The PDK used here is ASAP7 with modified .lib files: the timing, capacitance and power values were changed, while the .lef, .gds and wire RC files are unchanged. All results below are for the modified .lib, and differ from what the original PDK gives.

**src/rtl/isa_pkg.sv**
```systemverilog
// Opcode constants, field positions and format classification shared by the
// instruction packer, the encoder FSM and any assembler-side reference model.
package isa_pkg;

  localparam logic [4:0] OP_RTYPE = 5'b00000;
  localparam logic [4:0] OP_JR    = 5'b00100;
  localparam logic [4:0] OP_BEX   = 5'b10110;

  localparam int OP_MSB    = 31;
  localparam int OP_LSB    = 27;
  localparam int RD_MSB    = 26;
  localparam int RD_LSB    = 22;
  localparam int RS_MSB    = 21;
  localparam int RS_LSB    = 17;
  localparam int RT_MSB    = 16;
  localparam int RT_LSB    = 12;
  localparam int SHAMT_MSB = 11;
  localparam int SHAMT_LSB = 7;
  localparam int ALUOP_MSB = 6;
  localparam int ALUOP_LSB = 2;
  localparam int IMM_MSB   = 16;
  localparam int IMM_LSB   = 0;
  localparam int TGT_MSB   = 26;
  localparam int TGT_LSB   = 0;

  localparam int signed IMM_MIN = -65536;
  localparam int signed IMM_MAX = 65535;

  typedef enum logic [1:0] {FMT_R, FMT_I, FMT_JI, FMT_JII} fmt_e;

  // Mirrors the CPU decoder exactly; anything unrecognised is a JI word.
  function automatic fmt_e classify(input logic [4:0] op);
    if (op == OP_RTYPE)                 return FMT_R;
    else if (op[2] & ~op[1] & op[0])    return FMT_I;
    else if (op == OP_JR)               return FMT_JII;
    else                                return FMT_JI;
  endfunction

endpackage

```
**src/rtl/instr_packer.sv**
```systemverilog
// Combinational packer: classifies an opcode and assembles the 32-bit word.
// imm_ok_o is the raw 17-bit signed range test; callers qualify it by format.
module instr_packer
  import isa_pkg::*;
(
  input  logic [4:0]  opcode_i,
  input  logic [4:0]  rd_i,
  input  logic [4:0]  rs_i,
  input  logic [4:0]  rt_i,
  input  logic [4:0]  shamt_i,
  input  logic [4:0]  aluop_i,
  input  logic [31:0] imm_i,
  input  logic [26:0] target_i,
  output logic [31:0] word_o,
  output fmt_e        fmt_o,
  output logic        imm_ok_o
);

  always_comb begin
    word_o   = '0;
    fmt_o    = classify(opcode_i);
    imm_ok_o = ($signed(imm_i) >= IMM_MIN) && ($signed(imm_i) <= IMM_MAX);
    word_o[OP_MSB:OP_LSB] = opcode_i;
    case (fmt_o)
      FMT_R: begin
        word_o[RD_MSB:RD_LSB]       = rd_i;
        word_o[RS_MSB:RS_LSB]       = rs_i;
        word_o[RT_MSB:RT_LSB]       = rt_i;
        word_o[SHAMT_MSB:SHAMT_LSB] = shamt_i;
        word_o[ALUOP_MSB:ALUOP_LSB] = aluop_i;
      end
      FMT_I: begin
        word_o[RD_MSB:RD_LSB]   = rd_i;
        word_o[RS_MSB:RS_LSB]   = rs_i;
        word_o[IMM_MSB:IMM_LSB] = imm_i[16:0];
      end
      FMT_JII: word_o[RD_MSB:RD_LSB]   = rd_i;
      default: word_o[TGT_MSB:TGT_LSB] = target_i;
    endcase
  end

endmodule

```
**src/rtl/instr_encoder.sv**
```systemverilog
// Loads instruction words into imem: accepts a field bundle, packs it, and
// writes it at an auto-incrementing address (IDLE -> PACK -> WRITE).
module instr_encoder
  import isa_pkg::*;
#(
  parameter int ADDR_WIDTH = 12
) (
  input  logic                  clock,
  input  logic                  reset_n,
  input  logic                  start,
  input  logic                  in_valid,
  output logic                  in_ready,
  input  logic [4:0]            opcode,
  input  logic [4:0]            rd,
  input  logic [4:0]            rs,
  input  logic [4:0]            rt,
  input  logic [4:0]            shamt,
  input  logic [4:0]            aluop,
  input  logic [31:0]           imm,
  input  logic [26:0]           target,
  output logic                  imem_wren,
  output logic [ADDR_WIDTH-1:0] imem_addr,
  output logic [31:0]           imem_data,
  output logic                  err_range,
  output logic                  full,
  output logic [ADDR_WIDTH:0]   count
);

  localparam logic [1:0] ST_IDLE  = 2'd0;
  localparam logic [1:0] ST_PACK  = 2'd1;
  localparam logic [1:0] ST_WRITE = 2'd2;

  logic [1:0]            state_q, state_d;
  logic [4:0]            op_q, op_d, rd_q, rd_d, rs_q, rs_d, rt_q, rt_d;
  logic [4:0]            shamt_q, shamt_d, aluop_q, aluop_d;
  logic [31:0]           imm_q, imm_d;
  logic [26:0]           target_q, target_d;
  logic [ADDR_WIDTH-1:0] addr_q, addr_d, waddr_q, waddr_d;
  logic [ADDR_WIDTH:0]   count_q, count_d;
  logic                  full_q, full_d, wren_q, wren_d, err_q, err_d;
  logic [31:0]           wdata_q, wdata_d;

  logic [31:0] pk_word;
  fmt_e        pk_fmt;
  logic        pk_imm_ok;
  logic        pk_drop;

  instr_packer u_packer (
    .opcode_i (op_q),
    .rd_i     (rd_q),
    .rs_i     (rs_q),
    .rt_i     (rt_q),
    .shamt_i  (shamt_q),
    .aluop_i  (aluop_q),
    .imm_i    (imm_q),
    .target_i (target_q),
    .word_o   (pk_word),
    .fmt_o    (pk_fmt),
    .imm_ok_o (pk_imm_ok)
  );

  assign pk_drop  = (pk_fmt == FMT_I) & ~pk_imm_ok;
  // Gated by reset_n so the board controller never sees ready while held in reset.
  assign in_ready = reset_n & (state_q == ST_IDLE) & ~full_q & ~start;

  always_comb begin
    state_d  = state_q;
    op_d     = op_q;
    rd_d     = rd_q;
    rs_d     = rs_q;
    rt_d     = rt_q;
    shamt_d  = shamt_q;
    aluop_d  = aluop_q;
    imm_d    = imm_q;
    target_d = target_q;
    addr_d   = addr_q;
    count_d  = count_q;
    full_d   = full_q;
    wren_d   = wren_q;
    err_d    = err_q;
    waddr_d  = waddr_q;
    wdata_d  = wdata_q;
    case (state_q)
      ST_IDLE: begin
        if (start) begin
          addr_d  = '0;
          count_d = '0;
          full_d  = 1'b0;
        end else if (in_valid && in_ready) begin
          op_d     = opcode;
          rd_d     = rd;
          rs_d     = rs;
          rt_d     = rt;
          shamt_d  = shamt;
          aluop_d  = aluop;
          imm_d    = imm;
          target_d = target;
          state_d  = ST_PACK;
        end
      end
      // Output registers are loaded here so the strobe is clean during WRITE.
      ST_PACK: begin
        wren_d  = ~pk_drop;
        err_d   = pk_drop;
        if (!pk_drop) begin
          waddr_d = addr_q;
          wdata_d = pk_word;
        end
        state_d = ST_WRITE;
      end
      ST_WRITE: begin
        wren_d = 1'b0;
        err_d  = 1'b0;
        if (wren_q) begin
          addr_d  = addr_q + 1'b1;
          count_d = count_q + 1'b1;
          if (addr_q == {ADDR_WIDTH{1'b1}}) full_d = 1'b1;
        end
        state_d = ST_IDLE;
      end
      default: state_d = ST_IDLE;
    endcase
  end

  always_ff @(posedge clock or negedge reset_n) begin
    if (!reset_n) begin
      state_q  <= ST_IDLE;
      op_q     <= '0;
      rd_q     <= '0;
      rs_q     <= '0;
      rt_q     <= '0;
      shamt_q  <= '0;
      aluop_q  <= '0;
      imm_q    <= '0;
      target_q <= '0;
      addr_q   <= '0;
      count_q  <= '0;
      full_q   <= 1'b0;
      wren_q   <= 1'b0;
      err_q    <= 1'b0;
      waddr_q  <= '0;
      wdata_q  <= '0;
    end else begin
      state_q  <= state_d;
      op_q     <= op_d;
      rd_q     <= rd_d;
      rs_q     <= rs_d;
      rt_q     <= rt_d;
      shamt_q  <= shamt_d;
      aluop_q  <= aluop_d;
      imm_q    <= imm_d;
      target_q <= target_d;
      addr_q   <= addr_d;
      count_q  <= count_d;
      full_q   <= full_d;
      wren_q   <= wren_d;
      err_q    <= err_d;
      waddr_q  <= waddr_d;
      wdata_q  <= wdata_d;
    end
  end

  assign imem_wren = wren_q;
  assign imem_addr = waddr_q;
  assign imem_data = wdata_q;
  assign err_range = err_q;
  assign full      = full_q;
  assign count     = count_q;

endmodule

```
**config.mk**
```make
export PLATFORM = asap7
export DESIGN_NAME = instr_encoder
export DESIGN_NICKNAME = d
export VERILOG_FILES = /design/src/rtl/isa_pkg.sv /design/src/rtl/instr_packer.sv /design/src/rtl/instr_encoder.sv
export SDC_FILE = /design/constraint.sdc
export NUM_CORES = 1
export LEC_CHECK = 0
export BUFFER_PORTS_ARGS = -buffer_cell BUFx4_ASAP7_75t_R
export CORE_ASPECT_RATIO = 1.25
export CORE_MARGIN = 1
export CORE_UTILIZATION = 50
export CORNER = WC
export DETAILED_ROUTE_END_ITERATION = 8
export PLACE_DENSITY = 0.77
export SLEW_MARGIN = 20
export SYNTH_ARGS = -nofsm -noshare
export SYNTH_HDL_FRONTEND = slang
export SYNTH_SLANG_ARGS = --single-unit
export WC_NLDM_LIB_FILES = /design/modified/asap7sc7p5t_AO_RVT_SS_nldm_211120.lib /design/modified/asap7sc7p5t_INVBUF_RVT_SS_nldm_220122.lib /design/modified/asap7sc7p5t_OA_RVT_SS_nldm_211120.lib /design/modified/asap7sc7p5t_SIMPLE_RVT_SS_nldm_211120.lib /design/modified/asap7sc7p5t_SEQ_RVT_SS_nldm_220123.lib
```
**constraint.sdc**
```tcl
# times in ps, capacitances in fF
create_clock -name clock -period 710 [get_ports clock]
set_clock_uncertainty 20 [all_clocks]
set_input_delay 106.5 -clock clock [delete_from_list [all_inputs] [get_ports clock]]
set_output_delay 106.5 -clock clock [all_outputs]
set_load 2 [all_outputs]
```
**asap7_excerpts/config.mk**
```make
# Some lines of asap7/config.mk
# The design's config.mk overrides what is set with ?=.
export DONT_USE_CELLS          = *x1p*_ASAP7* *xp*_ASAP7*
export DONT_USE_CELLS          += SDF* ICG*
export IO_PLACER_H             ?= M4
export IO_PLACER_V             ?= M5
export MIN_ROUTING_LAYER       ?= M2
export MIN_CLK_ROUTING_LAYER   ?= M4
export MAX_ROUTING_LAYER       ?= M7
```
**asap7_excerpts/tech.lef**
```lef
# Some lines of asap7/lef/asap7_tech_1x_201209.lef
LAYER M2
  TYPE ROUTING ;
  DIRECTION HORIZONTAL ;
  WIDTH 0.018 ;
  PITCH 0.045 0.036 ;
END M2
LAYER M3
  TYPE ROUTING ;
  DIRECTION VERTICAL ;
  PITCH 0.036 ;
  WIDTH 0.018 ;
END M3
LAYER M4
  TYPE ROUTING ;
  DIRECTION HORIZONTAL ;
  PITCH 0.048 ;
  WIDTH 0.024 ;
END M4
LAYER M5
  TYPE ROUTING ;
  DIRECTION VERTICAL ;
  PITCH 0.048 ;
  WIDTH 0.024 ;
END M5
LAYER M6
  TYPE ROUTING ;
  DIRECTION HORIZONTAL ;
  PITCH 0.064 ;
  WIDTH 0.032 ;
END M6
LAYER M7
  TYPE ROUTING ;
  DIRECTION VERTICAL ;
  PITCH 0.064 ;
  WIDTH 0.032 ;
  TYPE ROUTING ;
  DIRECTION VERTICAL ;
END M7
# Some lines of asap7/lef/asap7sc7p5t_28_R_1x_220121a.lef
SITE asap7sc7p5t
  CLASS CORE ;
  SIZE 0.054 BY 0.270 ;
END asap7sc7p5t
```
**asap7_excerpts/setRC.tcl**
```tcl
# Some lines of asap7/setRC.tcl
# Resistance in kohm and capacitance in fF, per um of wire. Final timing uses extracted values instead.
set_layer_rc -layer M2 -resistance 4.62311E-02 -capacitance 1.84542E-01
set_layer_rc -layer M3 -resistance 3.63251E-02 -capacitance 1.53955E-01
set_layer_rc -layer M4 -resistance 2.03083E-02 -capacitance 1.89434E-01
set_layer_rc -layer M5 -resistance 1.93005E-02 -capacitance 1.71593E-01
set_layer_rc -layer M6 -resistance 1.18619E-02 -capacitance 1.76146E-01
set_layer_rc -layer M7 -resistance 1.25311E-02 -capacitance 1.47030E-01
set_wire_rc -signal -resistance 3.23151E-02 -capacitance 1.73323E-01
set_wire_rc -clock -resistance 5.13971E-02 -capacitance 1.44549E-01
```
**asap7_excerpts/modified/cells.lib**
```liberty
/* modified .lib (not the original values) */
/* Excerpt of the modified library that the flow read. It holds, for a selection of cell families,
   the type with the most total area after synthesis (run 1). It also covers part of the worst setup
   path after layout (run 1). Delay tables are given for some arcs of that path, cut to the rows and
   columns near its slews and loads. Of an arc's conditions, only those that set its delay on the
   path are kept. The other tables are samples, cut to their first index points. All files have the
   units and conditions of the first. Other cells, attributes and tables are omitted. */
/* /design/modified/asap7sc7p5t_AO_RVT_SS_nldm_211120.lib (modified) */
library (asap7sc7p5t_AO_RVT_SS_nldm_211120) {
  delay_model : table_lookup;
  capacitive_load_unit (1,ff);
  leakage_power_unit : "1pW";
  time_unit : "1ps";
  voltage_unit : "1V";
  input_threshold_pct_fall : 50;
  input_threshold_pct_rise : 50;
  nom_voltage : 0.63;
  output_threshold_pct_fall : 50;
  output_threshold_pct_rise : 50;
  slew_lower_threshold_pct_fall : 10;
  slew_lower_threshold_pct_rise : 10;
  slew_upper_threshold_pct_fall : 90;
  slew_upper_threshold_pct_rise : 90;
  lu_table_template (delay_template_7x7_x1) {
    variable_1 : input_net_transition;
    variable_2 : total_output_net_capacitance;
  }
  power_lut_template (power_template_7x7_x1) {
    variable_1 : input_transition_time;
    variable_2 : total_output_net_capacitance;
  }
  cell (AO21x1_ASAP7_75t_R) {
    area : 0.08748;
    leakage_power () {
      value : 1483.88;
    }
    pin (Y) {
      direction : output;
      function : "(A1 * A2) + (B)";
      max_capacitance : 46.08;
      internal_power () {
        related_pin : "B";
        when : "(!A1 * !A2)";
        rise_power (power_template_7x7_x1) {
          index_1 ("5, 10, 20");
          index_2 ("0.72, 1.44");
          values ( \
            "0.0668796, 0.0690736", \
            "0.0649423, 0.0672212", \
            "0.0613804, 0.0633968" \
          );
        }
      }
    }
    pin (A1) {
      direction : input;
      capacitance : 0.493926;
    }
    pin (A2) {
      direction : input;
      capacitance : 0.507122;
    }
    pin (B) {
      direction : input;
      capacitance : 0.507975;
    }
  }
  cell (AOI221x1_ASAP7_75t_R) {
    area : 0.20412;
    pin (Y) {
      direction : output;
      function : "(!A1 * !B1 * !C) + (!A1 * !B2 * !C) + (!A2 * !B1 * !C) + (!A2 * !B2 * !C)";
      max_capacitance : 46.08;
      timing () {
        related_pin : "C";
        timing_sense : negative_unate;
        timing_type : combinational;
        when : "(A1 * !A2 * B1 * !B2)";
        cell_fall (delay_template_7x7_x1) {
          index_1 ("80, 160");
          index_2 ("0.72, 1.44");
          values ( \
            "27.9708, 34.8063", \
            "39.2632, 48.5399" \
          );
        }
      }
    }
    pin (A1) {
      direction : input;
      capacitance : 0.788048;
    }
    pin (A2) {
      direction : input;
      capacitance : 0.744699;
    }
    pin (B1) {
      direction : input;
      capacitance : 0.789249;
    }
    pin (B2) {
      direction : input;
      capacitance : 0.750944;
    }
    pin (C) {
      direction : input;
      capacitance : 0.783956;
    }
  }
}
/* /design/modified/asap7sc7p5t_INVBUF_RVT_SS_nldm_220122.lib (modified) */
library (asap7sc7p5t_INVBUF_RVT_SS_nldm_211120) {
  lu_table_template (delay_template_7x7_x1) {
    variable_1 : input_net_transition;
    variable_2 : total_output_net_capacitance;
  }
  cell (BUFx2_ASAP7_75t_R) {
    area : 0.0729;
    leakage_power () {
      value : 2263.08;
    }
    pin (Y) {
      direction : output;
      function : "A";
      max_capacitance : 92.16;
    }
    pin (A) {
      direction : input;
      capacitance : 0.49637;
    }
  }
  cell (BUFx3_ASAP7_75t_R) {
    area : 0.08748;
    pin (Y) {
      direction : output;
      function : "A";
      max_capacitance : 92.16;
      timing () {
        related_pin : "A";
        timing_sense : positive_unate;
        timing_type : combinational;
        cell_fall (delay_template_7x7_x1) {
          index_1 ("10, 20, 40, 80");
          index_2 ("23.04, 46.08");
          values ( \
            "52.8008, 83.4383", \
            "55.8304, 86.4559", \
            "61.414, 92.036", \
            "70.8432, 101.178" \
          );
        }
      }
    }
    pin (A) {
      direction : input;
      capacitance : 0.575953;
    }
  }
  cell (INVx1_ASAP7_75t_R) {
    area : 0.04374;
    leakage_power () {
      value : 919.305;
    }
    pin (Y) {
      direction : output;
      function : "!A";
      max_capacitance : 46.08;
      timing () {
        related_pin : "A";
        timing_sense : negative_unate;
        timing_type : combinational;
        cell_rise (delay_template_7x7_x1) {
          index_1 ("5, 10, 20");
          index_2 ("0.72, 1.44");
          values ( \
            "7.2533, 10.675", \
            "8.54502, 11.9903", \
            "11.1033, 14.621" \
          );
        }
      }
    }
    pin (A) {
      direction : input;
      capacitance : 0.64243;
    }
  }
}
/* /design/modified/asap7sc7p5t_OA_RVT_SS_nldm_211120.lib (modified) */
library (asap7sc7p5t_OA_RVT_SS_nldm_211120) {
  lu_table_template (delay_template_7x7_x1) {
    variable_1 : input_net_transition;
    variable_2 : total_output_net_capacitance;
  }
  cell (OA21x2_ASAP7_75t_R) {
    area : 0.10206;
    leakage_power () {
      value : 3169.51;
    }
    pin (Y) {
      direction : output;
      function : "(A1 * B) + (A2 * B)";
      max_capacitance : 92.16;
      timing () {
        related_pin : "A1";
        timing_sense : positive_unate;
        timing_type : combinational;
        cell_rise (delay_template_7x7_x1) {
          index_1 ("5, 10");
          index_2 ("1.44, 2.88, 5.76");
          values ( \
            "17.2125, 20.5197, 26.2922", \
            "18.0852, 21.397, 27.1713" \
          );
        }
      }
    }
    pin (A1) {
      direction : input;
      capacitance : 0.523265;
    }
    pin (A2) {
      direction : input;
      capacitance : 0.553782;
    }
    pin (B) {
      direction : input;
      capacitance : 0.54224;
    }
  }
}
/* /design/modified/asap7sc7p5t_SIMPLE_RVT_SS_nldm_211120.lib (modified) */
library (asap7sc7p5t_SIMPLE_RVT_SS_nldm_211120) {
  lu_table_template (delay_template_7x7_x1) {
    variable_1 : input_net_transition;
    variable_2 : total_output_net_capacitance;
  }
  power_lut_template (power_template_7x7_x1) {
    variable_1 : input_transition_time;
    variable_2 : total_output_net_capacitance;
  }
  cell (AND2x2_ASAP7_75t_R) {
    area : 0.08748;
    leakage_power () {
      value : 2574.64;
    }
    pin (Y) {
      direction : output;
      function : "(A * B)";
      max_capacitance : 92.16;
      timing () {
        related_pin : "A";
        timing_sense : positive_unate;
        timing_type : combinational;
        cell_rise (delay_template_7x7_x1) {
          index_1 ("5, 10");
          index_2 ("1.44, 2.88");
          values ( \
            "20.1154, 24.1488", \
            "21.1291, 25.1605" \
          );
        }
      }
    }
    pin (A) {
      direction : input;
      capacitance : 0.335622;
    }
    pin (B) {
      direction : input;
      capacitance : 0.367791;
    }
  }
  cell (NAND2x1_ASAP7_75t_R) {
    area : 0.08748;
    leakage_power () {
      value : 968.905;
    }
    pin (Y) {
      direction : output;
      function : "(!A) + (!B)";
      max_capacitance : 46.08;
      timing () {
        related_pin : "B";
        timing_sense : negative_unate;
        timing_type : combinational;
        cell_rise (delay_template_7x7_x1) {
          index_1 ("20, 40");
          index_2 ("11.52, 23.04");
          values ( \
            "52.4615, 96.6294", \
            "56.7649, 100.999" \
          );
        }
      }
    }
    pin (A) {
      direction : input;
      capacitance : 0.989642;
    }
    pin (B) {
      direction : input;
      capacitance : 0.989155;
    }
  }
  cell (NOR2x1_ASAP7_75t_R) {
    area : 0.08748;
    leakage_power () {
      value : 1054.97;
    }
    pin (Y) {
      direction : output;
      function : "(!A * !B)";
      max_capacitance : 46.08;
      timing () {
        related_pin : "A";
        timing_sense : negative_unate;
        timing_type : combinational;
        cell_rise (delay_template_7x7_x1) {
          index_1 ("40, 80, 160");
          index_2 ("0.72, 1.44");
          values ( \
            "12.4856, 15.6288", \
            "15.0395, 19.0278", \
            "17.6304, 22.9592" \
          );
        }
      }
      internal_power () {
        related_pin : "B";
        rise_power (power_template_7x7_x1) {
          index_1 ("5, 10, 20");
          index_2 ("0.72, 1.44");
          values ( \
            "0.188016, 0.190752", \
            "0.182975, 0.186257", \
            "0.178908, 0.181579" \
          );
        }
      }
    }
    pin (A) {
      direction : input;
      capacitance : 1.02482;
    }
    pin (B) {
      direction : input;
      capacitance : 1.04166;
    }
  }
  cell (OR4x1_ASAP7_75t_R) {
    area : 0.10206;
    leakage_power () {
      value : 1301.52;
    }
    pin (Y) {
      direction : output;
      function : "(A) + (B) + (C) + (D)";
      max_capacitance : 46.08;
      timing () {
        related_pin : "A";
        timing_sense : positive_unate;
        timing_type : combinational;
        cell_rise (delay_template_7x7_x1) {
          index_1 ("5, 10");
          index_2 ("0.72, 1.44");
          values ( \
            "14.8866, 18.6549", \
            "16.3337, 20.1028" \
          );
        }
      }
    }
    pin (A) {
      direction : input;
      capacitance : 0.48197;
    }
    pin (B) {
      direction : input;
      capacitance : 0.443596;
    }
    pin (C) {
      direction : input;
      capacitance : 0.440092;
    }
    pin (D) {
      direction : input;
      capacitance : 0.456703;
    }
  }
  cell (TIEHIx1_ASAP7_75t_R) {
    area : 0.04374;
    leakage_power () {
      value : 0.84639;
    }
    pin (H) {
      direction : output;
      function : "1";
    }
  }
  cell (XOR2x2_ASAP7_75t_R) {
    area : 0.16038;
    leakage_power () {
      value : 3324.45;
    }
    pin (Y) {
      direction : output;
      function : "(A * !B) + (!A * B)";
      max_capacitance : 92.16;
      timing () {
        related_pin : "A";
        timing_sense : positive_unate;
        timing_type : combinational;
        when : "!B";
        cell_rise (delay_template_7x7_x1) {
          index_1 ("5, 10");
          index_2 ("1.44, 2.88, 5.76");
          values ( \
            "30.7768, 36.4654, 46.2668", \
            "32.1338, 37.8103, 47.6048" \
          );
        }
      }
    }
    pin (A) {
      direction : input;
      capacitance : 0.677804;
    }
    pin (B) {
      direction : input;
      capacitance : 0.720925;
    }
  }
}
/* /design/modified/asap7sc7p5t_SEQ_RVT_SS_nldm_220123.lib (modified) */
library (asap7sc7p5t_SEQ_RVT_SS_nldm_220123) {
  lu_table_template (delay_template_7x7) {
    variable_1 : input_net_transition;
    variable_2 : total_output_net_capacitance;
  }
  power_lut_template (passive_power_template_7x1) {
    variable_1 : input_transition_time;
  }
  cell (DFFASRHQNx1_ASAP7_75t_R) {
    area : 0.37908;
    leakage_power () {
      value : 4524.96;
    }
    pin (QN) {
      direction : output;
      function : "IQN";
      max_capacitance : 46.08;
      timing () {
        related_pin : "CLK";
        timing_sense : non_unate;
        timing_type : rising_edge;
        cell_rise (delay_template_7x7) {
          index_1 ("10, 20");
          index_2 ("1.44, 2.88, 5.76");
          values ( \
            "46.9692, 54.3825, 66.6551", \
            "49.0186, 56.4328, 68.7054" \
          );
        }
      }
    }
    pin (CLK) {
      direction : input;
      capacitance : 0.338506;
      internal_power () {
        when : "(!D * !RESETN * !SETN * !QN)";
        rise_power (passive_power_template_7x1) {
          index_1 ("5, 10, 20");
          values ( \
            "0.225004, 0.223338, 0.220698" \
          );
        }
      }
    }
    pin (D) {
      direction : input;
      capacitance : 0.411693;
    }
    pin (RESETN) {
      direction : input;
      capacitance : 0.54914;
    }
    pin (SETN) {
      direction : input;
      capacitance : 0.8006;
    }
    ff (IQN,IQNN) {
      clear : "!SETN";
      clocked_on : "CLK";
      next_state : "!D";
      preset : "!RESETN";
    }
  }
}
```
# results with the modified .lib
# Word-level counts from Yosys, hierarchy flattened

Cells that the tools add are included.

Bits in registers: 163
Latch bits: 0
Memory bits (writable): 0
Bits in read-only memories: 0
Input bits: 93
Memories kept: 0

Add/sub/neg operators: 2
$mul: 0
Div/mod/pow operators: 0
$lt $le $gt $ge: 2
Eq/ne operators: 11
Shift-type cells: 0
Multiplexer cells: 21
Bitwise gates (word level): 11
Reduce and logical (&&, ||, !) cells: 14

Operators with widths:

| operator                                                                           | count |
|---|---|
| 20-bit one-hot mux with 3 select lines                                             | 1 |
| 32-bit by 17-bit >= comparator with 1-bit output, second input constant            | 1 |
| 32-bit by 17-bit less-or-equal comparator with 1-bit output, second input constant | 1 |
| 13-bit two-way mux                                                                 | 2 |
| 13-bit one-hot mux with 2 select lines                                             | 1 |
| 12-bit two-way mux                                                                 | 2 |
| 12-bit one-hot mux with 2 select lines                                             | 1 |
| 13-bit by 1-bit adder with 13-bit output, second input constant                    | 1 |
| 12-bit by 1-bit adder with 12-bit output, second input constant                    | 1 |
| 12-bit == test, second input constant                                              | 1 |
| 2-bit two-way mux                                                                  | 4 |
| 2-bit inequality test, second input constant                                       | 4 |
| 2-bit one-hot mux with 2 select lines                                              | 2 |
| 1-bit AND                                                                          | 6 |
| 1-bit one-hot mux with 2 select lines                                              | 3 |
| 3-bit AND reduction                                                                | 2 |
| 5-bit by 3-bit == test with 1-bit output, second input constant                    | 1 |
| 5-bit logical NOT                                                                  | 1 |
| 5-bit two-way mux                                                                  | 1 |
| 1-bit NOT                                                                          | 5 |
| 2-bit by 1-bit == test with 1-bit output, second input constant                    | 2 |
| 2-bit == test, second input constant                                               | 2 |
| 2-bit logical NOT                                                                  | 2 |
| 1-bit two-way mux                                                                  | 4 |
| 7 further kinds                                                                    | 10 |

# Depth between registers and ports, before layout

Gate-level depths: netlist (run 1).

Depth after elaboration: 9
Depth in mapped cells: 8
Depth with buffers taken out: 5

# Cells and area by module

A second synthesis (run 1) with hierarchy kept.

Cell total of the unflattened synthesis: 848
Area, all modules: 119.964 um2

Modules (own cells, without submodules):

| module        | instances | cells each | area each (um2) |
|---|---|---|---|
| instr_encoder | 1         | 741        | 108.840 |
| instr_packer  | 1         | 107        | 11.125 |

# Worst setup path after synthesis (run 1)

Ideal clock, no wire load.

Kind: input port to flip-flop
Start: input start
End: register imm_q[10]
Arrival time: 300.4 ps
Slack: 371.3 ps
Stages: 7
Buffers on the path: 3
Cells stage by stage: INVx1 > AND5x2 > AND2x2 > BUFx3 > BUFx4f > BUFx2 > AO21x1

Word-level cells in the longest chain between the ends: 4

RTL lines:

| item                          | line                 | RTL |
|---|---|---|
| from (decl)                   | instr_encoder.sv:10  | `input logic start,` |
| 1-bit NOT (no line)           | n/a                  |  |
| 1-bit AND                     | instr_encoder.sv:64  | `assign in_ready = reset_n & (state_q == ST_IDLE) & ~full_q & ~start;` |
| via in_ready                  | instr_encoder.sv:12  | `output logic in_ready,` |
| 1-bit logical AND             | instr_encoder.sv:89  | `end else if (in_valid && in_ready) begin` |
| 3-bit AND reduction (no line) | n/a                  |  |
| to (signal assigned)          | instr_encoder.sv:151 | `imm_q <= imm_d;` |
| to (decl)                     | instr_encoder.sv:36  | `logic [31:0] imm_q, imm_d;` |

The timed path passes the listed nets, and every way through them passes these cells.
A chain may end at the register's enable or synchronous reset.

# Worst setup path after layout (run 1)

Start: register op_q[0]
End: register wdata_q[17], in the netlist imem_data[17]

Word-level cells in the longest chain between the ends: 8
Elaborated cells between the ends (all ways): 13
Those cells by class: eq/ne: 3; mux: 4; bitwise: 3; reduce/logical: 3

RTL lines:

| item                                     | line                                    | RTL |
|---|---|---|
| from (decl)                              | instr_encoder.sv:34                     | `logic [4:0] op_q, op_d, rd_q, rd_d, rs_q, rs_d, rt_q, rt_d;` |
| from (signal assigned)                   | instr_encoder.sv:145                    | `op_q <= op_d;` |
| 5-bit by 3-bit == test with 1-bit output | isa_pkg.sv:35                           | `else if (op == OP_JR) return FMT_JII;` |
| 1-bit two-way mux                        | isa_pkg.sv:35                           |  |
| 2-bit two-way mux                        | isa_pkg.sv:34                           | `else if (op[2] & ~op[1] & op[0]) return FMT_I;` |
| 2-bit two-way mux *                      | isa_pkg.sv:33                           | `if (op == OP_RTYPE) return FMT_R;` |
| 2-bit by 1-bit == test with 1-bit output | instr_packer.sv:24, instr_encoder.sv:62 |  |
| 1-bit AND                                | instr_encoder.sv:62                     | `assign pk_drop = (pk_fmt == FMT_I) & ~pk_imm_ok;` |
| 1-bit NOT (no line)                      | n/a                                     |  |
| 2-bit AND reduction (no line)            | n/a                                     |  |
| to (signal assigned)                     | instr_encoder.sv:159                    | `wdata_q <= wdata_d;` |
| to (decl)                                | instr_encoder.sv:41                     | `logic [31:0] wdata_q, wdata_d;` |

Every way passes the cells marked *; elsewhere a longest branch is shown, timed or not.

# Use of the excerpt's cells after synthesis (run 1)

Instances and area:

| library cell                  | count | total area (um2) |
|---|---|---|
| DFFASRHQNx1                   | 163   | 61.790 |
| AO21x1                        | 106   | 9.273 |
| NOR2x1                        | 95    | 8.311 |
| OA21x2                        | 60    | 6.124 |
| BUFx2                         | 41    | 2.989 |
| INVx1                         | 66    | 2.887 |
| AND2x2                        | 15    | 1.312 |
| OR4x1                         | 11    | 1.123 |
| NAND2x1                       | 11    | 0.962 |
| XOR2x2                        | 5     | 0.802 |
| BUFx3                         | 4     | 0.350 |
| AOI221x1                      | 1     | 0.204 |
| TIEHIx1                       | 1     | 0.044 |
| types not in the excerpt (21) | 140   | 16.592 |
| total                         | 719   | 112.762 |

# Cell delays on the worst setup path of the routed design (run 1)

Extracted parasitics: loads include the wires, and delays are computed at the effective capacitance, not at the whole load.

Kind: flip-flop to flip-flop
Launch clock arrival: 98.9 ps

Arc by arc:

| library cell | arc       | transitions  | wire delay to the input (ps) | slew at the input (ps) | load capacitance (fF) | arc delay (ps) |
|---|---|---|---|---|---|---|
| DFFASRHQNx1  | CLK to QN | rise to rise | 0.0                          | 17.7                   | 4.50                  | 62.7 |
| NOR2x1       | A to Y    | rise to fall | 0.3                          | 48.0                   | 4.99                  | 27.3 |
| NAND2x1      | B to Y    | fall to rise | 0.4                          | 35.8                   | 15.10                 | 67.9 |
| AOI221x1     | C to Y    | rise to fall | 2.6                          | 143.4                  | 0.63                  | 35.8 |
| BUFx3        | A to Y    | fall to fall | 0.0                          | 37.8                   | 33.58                 | 68.1 |
| NOR2x1       | A to Y    | fall to rise | 7.2                          | 110.7                  | 0.61                  | 15.3 |
| BUFx3        | A to Y    | rise to rise | 0.0                          | 17.3                   | 47.67                 | 98.0 |
| AOI21x1      | A1 to Y   | rise to fall | 13.1                         | 208.6                  | 0.62                  | 30.6 |

Arrival time: 528.5 ps
Required time: 779.5 ps
Slack: 251.0 ps

# results with the modified .lib
==> results of run 1 <==
==> per-layer routing <==
metal  wire length (um)  share of wire, %  GRT usage (%)
M3                 1120                50           19.3
M7                    0                 0              0
M5                  112               5.0           3.47
M6                    0                 0              0
M2                  792                35           21.3
M4                  208               9.3           3.08
==> logic make-up after synthesis <==
kind of cell	Yosys count	synth area share (%)
buffers and inverters	121	6.56
AO/OA/AOI/OAI	253	23.5
AND/OR/NAND/NOR	174	14.1
other	1	0.0388
flip-flops	163	54.8
XOR/XNOR	7	1.01
==> stage by stage <==
step / total power, uW / hold slack [ps] / area (um^2) / setup WS [ps]
5_1_grt: 727 / 18.0 / 141 / 227
2_1_floorplan: 451 / 23.8 / 120 / 371
3_3_place_gp: 521 / 25.6 / 135 / 236
6_report: 703 / 22.8 / 141 / 251
4_1_cts: 707 / 21.9 / 141 / 247
3_5_place_dp: 523 / 27.0 / 135 / 234
==> power by group through the flow <==
| stage | Sequential (uW) | Clock [uW] | Combinational [uW] |
|---|---|---|---|
| floorplan | 296 | 0 | 156 |
| global placement | 303 | 0 | 219 |
| detailed placement | 303 | 0 | 220 |
| CTS | 300 | 186 | 221 |
| global route | 303 | 193 | 231 |
| finish | 300 | 184 | 219 |
==> registers in the layout (all words and copies together), names as in the netlist <==
| signal | cells |
|---|---|
| rd_q | 5 |
| shamt_q | 5 |
| addr_q | 12 |
| target_q | 27 |
| rt_q | 5 |
| imem_addr | 12 |
| full | 1 |
| op_q | 5 |
| rs_q | 5 |
| imem_data | 32 |
| imm_q | 32 |
| aluop_q | 5 |
| imem_wren | 1 |
| count | 13 |
| err_range | 1 |
| state_q | 2 |
==> cells in the mapped netlist <==
master / number
XOR2x2: 5
AO221x1: 1
XNOR2x1: 1
OA21x2: 60
OR3x1: 12
AO32x1: 2
AND5x1: 2
AO21x1: 106
OA22x2: 22
BUFx2: 41
AND3x1: 11
AND4x1: 3
AOI221x1: 1
DFFASRHQNx1: 163
AOI21x1: 43
TIEHIx1: 1
BUFx4f: 10
OAI21x1: 12
OR5x1: 3
AOI22x1: 2
AND5x2: 1
AND2x2: 15
OR4x1: 11
AOI211x1: 1
AO211x2: 1
OR2x2: 7
OA211x2: 2
NAND2x1: 11
BUFx3: 4
OR2x4: 1
INVx1: 66
NOR2x1: 95
XNOR2x2: 1
OR4x2: 2
==> cell usage in the layout, fill, tap and decap left out, types with 2 or more instances in the layout <==
cell type / n
AOI21x1: 43
NOR2x1: 95
BUFx10: 16
TIEHIx1: 163
AO21x1: 106
OR3x1: 12
INVx4: 3
OR2x2: 7
BUFx3: 5
AND4x1: 3
AND3x1: 11
OA22x2: 22
OR4x2: 2
OA211x2: 2
AOI22x1: 2
OAI21x1: 12
AND5x1: 2
OR4x1: 11
NAND2x1: 11
BUFx12f: 4
OA21x2: 60
DFFASRHQNx1: 163
OR5x1: 3
BUFx6f: 5
XOR2x2: 5
BUFx4: 154
AND2x2: 15
AO32x1: 2
INVx1: 68
INVx3: 2
==> path summary, 6_finish.rpt <==
| path | from | depth (start not counted) | end | slack (ps) |
|---|---|---|---|---|
| hold / removal | reset_n | 1 | count[10] | 23 |
| setup reg to reg | op_q[0] | 7 | imem_data[17] | 251 |
| hold reg to reg | count[11] | 1 | count[11] | 27 |
| setup / recovery | op_q[0] | 7 | imem_data[17] | 251 |
| min in group clock | target[15] | 2 | target_q[15] | 24 |
| max in group asynchronous | reset_n | 2 | imem_data[13] | 489 |
==> layout make-up <==
cell class                 instances  area [um^2]
multi-input combinational        434         43.5
timing repair buffer             161         16.5
fill                            1223         79.8
tie                              163         7.13
tap                              122         3.56
clock inverter                     9        0.656
sequential                       163         61.8
clock buffer                      23         4.71
inverter                          66         2.89
==> critical path: stages (launching register included) <==
cell         delay (ps)
DFFASRHQNx1          63
NOR2x1               27
NAND2x1              68
AOI221x1             36
BUFx3                68
NOR2x1               15
BUFx3                98
AOI21x1              31
==> flow_metrics.env, run 1 <==
export IMPL_path_class="reg2reg"
export IMPL_die_area_um2=290
export IMPL_ir_drop_uv=2550
export IMPL_p_int_uw=501
export IMPL_io_buffers=153
export IMPL_grt_pass1_vias=7093
export IMPL_drive_above_1_share_pct=30.2
export IMPL_clock_sinks=163
export IMPL_drc_errors=0
export IMPL_pwr_share_seq_pct=42.6
export IMPL_cp_max_fo=44
export IMPL_core_area_um2=221
export IMPL_power_density_nw_per_um2=5000
export IMPL_drv_cap=0
export IMPL_io_pins=154
export IMPL_rows=61
export IMPL_drtAntennaViolNets=0
export IMPL_dp_hpwl_mm=1.58
export IMPL_htreeDepth=4
export IMPL_grt_overflow=0
export IMPL_drtPass1Iterations=4
export IMPL_post_route_util_pct=63.8
export IMPL_drtIter0Drc=292
export IMPL_postSynthCellCount=719
export IMPL_root_buffer="BUFx4"
export IMPL_p_leak_uw=1.50
export IMPL_start_util_pct=51.1
export IMPL_fin_crit_sh_pct=64.6
export IMPL_hold_violations=0
export IMPL_cts_tree="built"
export IMPL_diodes=0
export IMPL_cts_buffers=17
export IMPL_tightestPinTransition_ps=209
export IMPL_end_kind="register"
export IMPL_synth_area_leader_cell="DFFASRHQNx1"
export IMPL_hp_class="in2async"
export IMPL_finalNetCount=1099
export IMPL_yosysUniqueCellTypes=34
export IMPL_yosysWarnings=1
export IMPL_groute_usage_overall_pct=9.55
export IMPL_grt_max_degree=61
export IMPL_avgSynthCellArea_um2=0.157
export IMPL_ctsResizeCount=0
export IMPL_drv_slew=0
export IMPL_p_comb_share_pct=31.2
export IMPL_dp_cells=1109
export IMPL_status="finished, final reports clean"
export IMPL_grt_pass1_wl_mm=3.57
export IMPL_switchingPower_uw=201
export IMPL_fmax_mhz=2180
export IMPL_synthToLayoutAreaGrowth_pct=24.8
export IMPL_fin_crit_ps=459
export IMPL_switching_share_pct=28.5
export IMPL_via_per_inst=6.64
export IMPL_die_y_um=18.8
export IMPL_gp_congestion=0.542
export IMPL_synth_area_um2=113
export IMPL_yosysTopAreaCellShare_pct=54.8
export IMPL_insertion_delay_ps=100
export IMPL_post_cts_setup_buffers=0
export IMPL_slew_headroom_pct=34.8
export IMPL_tns_ps=0
export IMPL_rsz0062_at_grt="no"
export IMPL_ys_seq_elements=163
export IMPL_post_drt_wl_per_cell_um=1.96
export IMPL_final_setup_viol_count=0
export IMPL_synth_area_top_cells="DFFASRHQNx1, AO21x1, NOR2x1"
export IMPL_seq_area_frac_synth_pct=54.8
export IMPL_wl_mm=2.24
export IMPL_vias=7574
export IMPL_start_kind="register"
export IMPL_die_x_um=15.4
export IMPL_worstPathRequired_ps=779
export IMPL_postCtsHoldBufs=0
export IMPL_clk_pin_slew_ps=18
export IMPL_p_clk_share_pct=26.2
export IMPL_arrival_ps=528
export IMPL_cts_buffer_depth=2
export IMPL_fin_cells=1141
(Power assumes the default switching activity.)
==> run 2: changes to the inputs <==
--- a/config.mk
+++ b/config.mk
@@ -11,7 +11,7 @@
 export CORE_UTILIZATION = 50
 export CORNER = WC
 export DETAILED_ROUTE_END_ITERATION = 8
-export PLACE_DENSITY = 0.77
+export PLACE_DENSITY = 0.8
 export SLEW_MARGIN = 20
 export SYNTH_ARGS = -nofsm -noshare
 export SYNTH_HDL_FRONTEND = slang
==> constraint.sdc (replaced) <==
# times in ps, capacitances in fF
create_clock -name clock -period 390 [get_ports clock]
set_clock_uncertainty 20 [all_clocks]
set_input_delay 58.5 -clock clock [delete_from_list [all_inputs] [get_ports clock]]
set_output_delay 58.5 -clock clock [all_outputs]
set_load 2 [all_outputs]
# results with the modified .lib
==> run 2 against run 1 <==
Effect of this change:
- utilization is 6.7 points higher
- power is 87% higher
- combinational power is 99% higher
- maximum frequency is 33% higher
- count of clock-buffer cells in the layout stayed put
- global-route usage is 1.6 points higher
- setup slack worse by 210 ps
- final cell count is 17% higher
- non-clock buffer count is 190 higher
- die area stayed put
- design area is 11% higher
- first-iteration DRC count is 24% lower
==> flow_metrics.env, run 2 (synthesis results as in run 1) <==
export IMPL_cts_buffers=17
export IMPL_drv_cap=0
export IMPL_io_buffers=153
export IMPL_fillers=981
export IMPL_finalNetCount=1289
export IMPL_rows=61
export IMPL_post_cts_setup_buffers=0
export IMPL_post_drt_wl_per_cell_um=1.97
export IMPL_tightestPinTransition_ps=139
export IMPL_drive_above_1_share_pct=41.3
export IMPL_cp_max_fo=7
export IMPL_r2r_start="count[3]"
export IMPL_p_leak_uw=1.76
export IMPL_wl_m4_um=258
export IMPL_htreeDepth=4
export IMPL_die_y_um=18.8
export IMPL_pwr_share_seq_pct=41.7
export IMPL_routed_top_layer="M5"
export IMPL_clk_pin_slew_ps=18
export IMPL_diodes=0
export IMPL_arrival_ps=404
export IMPL_r2r_end="count[11]"
export IMPL_start_util_pct=51.1
export IMPL_drtAntennaViolNets=0
export IMPL_ir_drop_uv=3660
export IMPL_dp_hpwl_mm=1.67
export IMPL_rsz0062_at_grt="no"
export IMPL_layout_common_cells="BUFx2, DFFASRHQNx1, TIEHIx1"
export IMPL_die_x_um=15.4
export IMPL_path_class="reg2reg"
export IMPL_seq_area_um2=61.8
export IMPL_end_kind="register"
export IMPL_r2r_slack_ps=44
export IMPL_vias=8596
export IMPL_cts_buffer_depth=2
export IMPL_fin_crit_sh_pct=88.8
export IMPL_io_pins=154
export IMPL_p_clk_share_pct=25.3
export IMPL_worstPathRequired_ps=447
export IMPL_fmax_mhz=2890
export IMPL_synthToLayoutAreaGrowth_pct=37.9
export IMPL_start_kind="register"
export IMPL_drc_errors=0
export IMPL_grt_max_degree=142
export IMPL_slew_headroom_pct=56.6
export IMPL_setup_slack_ps=43.8
export IMPL_switching_share_pct=29.3
export IMPL_die_area_um2=290
export IMPL_grt_overflow=0
export IMPL_grt_pass1_wl_mm=4.16
export IMPL_m2_length_um=789
export IMPL_clock_sinks=163
export IMPL_p_comb_share_pct=33.1
export IMPL_p_int_uw=928
export IMPL_post_dp_cell_area_um2=136
export IMPL_wl_m3_mm=1.48
export IMPL_cts_tree="built"
export IMPL_pre_cts_slack_ps=50.2
export IMPL_grt_pass1_vias=8327
export IMPL_drtPass1Iterations=4
export IMPL_root_buffer="BUFx4"
export IMPL_via_per_inst=6.46
export IMPL_hold_violations=0
export IMPL_groute_usage_overall_pct=11.2
export IMPL_fin_crit_ps=346
export IMPL_drtIter0Drc=222
export IMPL_wl_mm=2.62
export IMPL_crit_end="count[11]"
export IMPL_r2r_cells=5
export IMPL_fin_hold_ws_ps=18.8
export IMPL_layout_commonest_cell="BUFx2"
export IMPL_insertion_delay_ps=99
export IMPL_status="finished, final reports clean"
export IMPL_hp_class="in2reg"
export IMPL_final_setup_viol_count=0
export IMPL_power_density_nw_per_um2=8450
export IMPL_core_area_um2=221
export IMPL_startpoint="count[3]"
export IMPL_drv_slew=0
export IMPL_switchingPower_uw=385
export IMPL_gp_congestion=0.570
export IMPL_tns_ps=0
export IMPL_multi_input_area_um2=43.5
export IMPL_final_cell_area_um2=156
[run 2: power groups by stage]
| stage | registers, uW | clock network, uW | logic, uW |
|---|---|---|---|
| 2_1_floorplan | 538 | 0 | 283 |
| 3_3_place_gp | 549 | 0 | 402 |
| 3_5_place_dp | 551 | 0 | 405 |
| 4_1_cts | 546 | 332 | 430 |
| 5_1_grt | 552 | 346 | 456 |
| 6_report | 548 | 332 | 435 |
[run 2: layout make-up]
| class | instances | share of cell area, % |
|---|---|---|
| Clock buffer | 23 | 2.91 |
| Clock inverter | 9 | 0.459 |
| Inverter | 66 | 1.86 |
| Multi-Input combinational cell | 434 | 28.0 |
| Sequential cell | 163 | 39.7 |
| Tap cell | 122 | 2.29 |
| Tie cell | 163 | 4.58 |
| Timing Repair Buffer | 351 | 20.2 |
[run 2: what timing repair did]
item                      CTS  global route
hold endpoints to repair  111             8
hold buffers              176             4
gates resized for setup     0             0
[run 2: worst min-delay path by stage]
| stage | from | endpoint | cells after the start |
|---|---|---|---|
| 2_1_floorplan | reset_n | addr_q[0] | 0 |
| 3_3_place_gp | count[11] | count[11] | 1 |
| 3_5_place_dp | count[11] | count[11] | 1 |
| 4_1_cts | aluop[2] | aluop_q[2] | 3 |
| 5_1_grt | imm[23] | imm_q[23] | 4 |
| 6_report | imm[17] | imm_q[17] | 4 |
[run 2: per-layer routing]
metal	GRT usage (%)	vias up
M5	3.34	0
M4	3.22	95
M6	0	0
M3	25.6	588
M7	0	-
M2	22.3	4716
M1	-	3197
[run 2: through the flow]
stage               power (uW)  utilization (%)  instances
detailed placement         956             61.8       1117
floorplan                  821                -        881
global route              1350             70.5       1331
finish                    1310             70.5       1331
CTS                       1310             70.0       1325
global placement           951             61.8       1117
[run 2: worst max-delay path, stage by stage (launching register included)]
cell and delay, ps:
DFFASRHQNx1 56, OR4x2 64, OR5x1 79, OR4x1 59
OR3x1 40, OAI21x1 7
==> run 3: changes to the inputs <==
--- a/config.mk
+++ b/config.mk
@@ -11,7 +11,8 @@
 export CORE_UTILIZATION = 50
 export CORNER = WC
 export DETAILED_ROUTE_END_ITERATION = 8
-export PLACE_DENSITY = 0.8
+export PLACE_DENSITY = 0.77
+export RECOVER_POWER = 100
 export SLEW_MARGIN = 20
 export SYNTH_ARGS = -nofsm -noshare
 export SYNTH_HDL_FRONTEND = slang
# results with the modified .lib
==> run 3 against run 2 <==
Effect of this change:
- the flow now finishes with violations (slew limit)
- first-iteration DRC count up 7.7%
- critical path depth up 1
- setup slack worse by 8.5 ps
- via count down 1.7%
- maximum frequency down 2.4%
- combinational power down 2%
- die area unchanged
- design area down 0.89%
- routed wire length down 6.8%
- count of clock-buffer cells in the layout down 3
- sequential power about the same
- utilization down 0.63 points
==> flow_metrics.env, run 3 (synthesis results as in run 1) <==
export IMPL_status="finished, violations left"
export IMPL_violations="slew limit"
export IMPL_cts_buffers=17
export IMPL_end_kind="register"
export IMPL_drive_above_1_share_pct=41.3
export IMPL_final_cell_area_um2=154
export IMPL_grt_pass1_wl_mm=3.99
export IMPL_fin_crit_ps=355
export IMPL_io_buffers=153
export IMPL_path_class="reg2reg"
export IMPL_worstPathRequired_ps=446
export IMPL_hold_path_depth=3
export IMPL_drtIter0Drc=239
export IMPL_wl_mm=2.45
export IMPL_die_y_um=18.8
export IMPL_clock_sinks=163
export IMPL_post_dp_cell_area_um2=137
export IMPL_via_per_inst=6.35
export IMPL_groute_usage_overall_pct=10.6
export IMPL_post_drt_wl_per_cell_um=1.84
export IMPL_arrival_ps=411
export IMPL_dp_hpwl_mm=1.64
export IMPL_io_pins=154
export IMPL_worst_path_buf_inv=1
export IMPL_postCtsHoldBufs=179
export IMPL_drc_errors=0
export IMPL_cts_tree="built"
export IMPL_cp_max_fo=32
export IMPL_power_density_nw_per_um2=8410
export IMPL_critical_path_slowest_cell="BUFx3"
export IMPL_ir_drop_uv=3840
export IMPL_cp_slowest_stage_delay_ps=69
export IMPL_fin_crit_sh_pct=91.0
export IMPL_hp_class="in2reg"
export IMPL_final_setup_viol_count=0
export IMPL_diodes=0
export IMPL_synthToLayoutAreaGrowth_pct=36.7
export IMPL_crit_cells=6
export IMPL_root_buffer="BUFx4"
export IMPL_tns_ps=0
export IMPL_insertion_delay_ps=100
export IMPL_die_area_um2=290
export IMPL_ctsResizeCount=0
export IMPL_clk_pin_slew_ps=18
export IMPL_drtPass1Iterations=4
export IMPL_htreeDepth=4
export IMPL_grt_overflow=0
export IMPL_layout_common_cells="BUFx2, DFFASRHQNx1, TIEHIx1"
export IMPL_slew_headroom_pct=-17.9
export IMPL_cts_buffer_depth=2
export IMPL_cp_cell_sequence="AND4x1 -> AND5x1 -> AOI221x1 -> BUFx3 -> OA21x2 -> AOI21x1"
export IMPL_drtAntennaViolNets=0
export IMPL_p_leak_uw=1.72
export IMPL_grt_max_degree=118
export IMPL_drv_slew=118
export IMPL_cp_top_family="compound AO/OA/AOI/OAI gates"
export IMPL_layout_commonest_cell="BUFx2"
export IMPL_drv_cap=0
export IMPL_hold_violations=0
export IMPL_start_util_pct=51.1
export IMPL_tightestPinTransition_ps=377
export IMPL_finalNetCount=1289
export IMPL_vias=8453
export IMPL_die_x_um=15.4
export IMPL_core_area_um2=221
export IMPL_gp_congestion=0.576
export IMPL_post_cts_setup_buffers=0
export IMPL_grt_pass1_vias=8173
export IMPL_rows=61
export IMPL_r2r_cells=6
export IMPL_start_kind="register"
export IMPL_rsz0062_at_grt="no"
export IMPL_fmax_mhz=2820
==> run 3: cell count changes in the layout (fill, tap and decap cells not counted), sizes merged <==
| cell | delta |
|---|---|
| BUF | -3 |
| INV | +3 |
==> run 3: path summary, 6_finish.rpt <==
| path | from | end | slack (ps) |
|---|---|---|---|
| setup / recovery | imm_q[16] | imem_data[20] | 35 |
| max in group asynchronous | reset_n | imm_q[12] | 74 |
| setup reg to reg | imm_q[16] | imem_data[20] | 35 |
| min in group asynchronous | reset_n | count[8] | 24 |
| hold / removal | in_valid | state_q[0] | 14 |
| hold reg to reg | count[11] | count[11] | 26 |
==> run 3: cell type report <==
cell class / instances / area [um^2]
multi-input cells: 434 / 43.4
tie cells: 163 / 7.13
fillers: 1073 / 66.4
flip-flops and latches: 163 / 61.8
inverters: 66 / 2.89
repair buffers: 351 / 30.3
well taps: 122 / 3.56
clock inverters: 12 / 0.962
clock buffers: 20 / 4.16
==> run 3: power breakdown <==
part           leakage, uW  switching, uW  internal (uW)
Combinational         1.17            173            252
Clock                0.123            137            186
Sequential           0.424           68.6            478
Total                 1.72            379            916
==> run 3: stage by stage <==
| step | std cells | hold WS, ps | worst slack (ps) | util, % | total power (uW) |
|---|---|---|---|---|---|
| final | 1331 | 13.6 | 35.2 | 69.9 | 1300 |
| after CTS | 1331 | 2.39 | 46.8 | 70.3 | 1300 |
| after floorplan | 881 | 23.0 | 54.5 | - | 821 |
| after detailed placement | 1120 | 26.0 | 50.5 | 62.0 | 956 |
| after global placement | 1120 | 26.3 | 54.5 | 62.0 | 952 |
| after global routing | 1331 | 6.34 | 27.3 | 69.9 | 1340 |
==> run 3: routing by layer <==
| metal | global-route usage [%] | wire length (um) |
|---|---|---|
| M3 | 23.0 | 1310 |
| M2 | 22.4 | 804 |
| M6 | 0 | 0 |
| M5 | 3.20 | 100 |
| M7 | 0 | 0 |
| M4 | 3.26 | 229 |
==> run 3: worst min-delay path: cells and delay by family <==
kind / cells / cell delay (ps)
simple gates: 1 / 32
buf+inv: 2 / 48
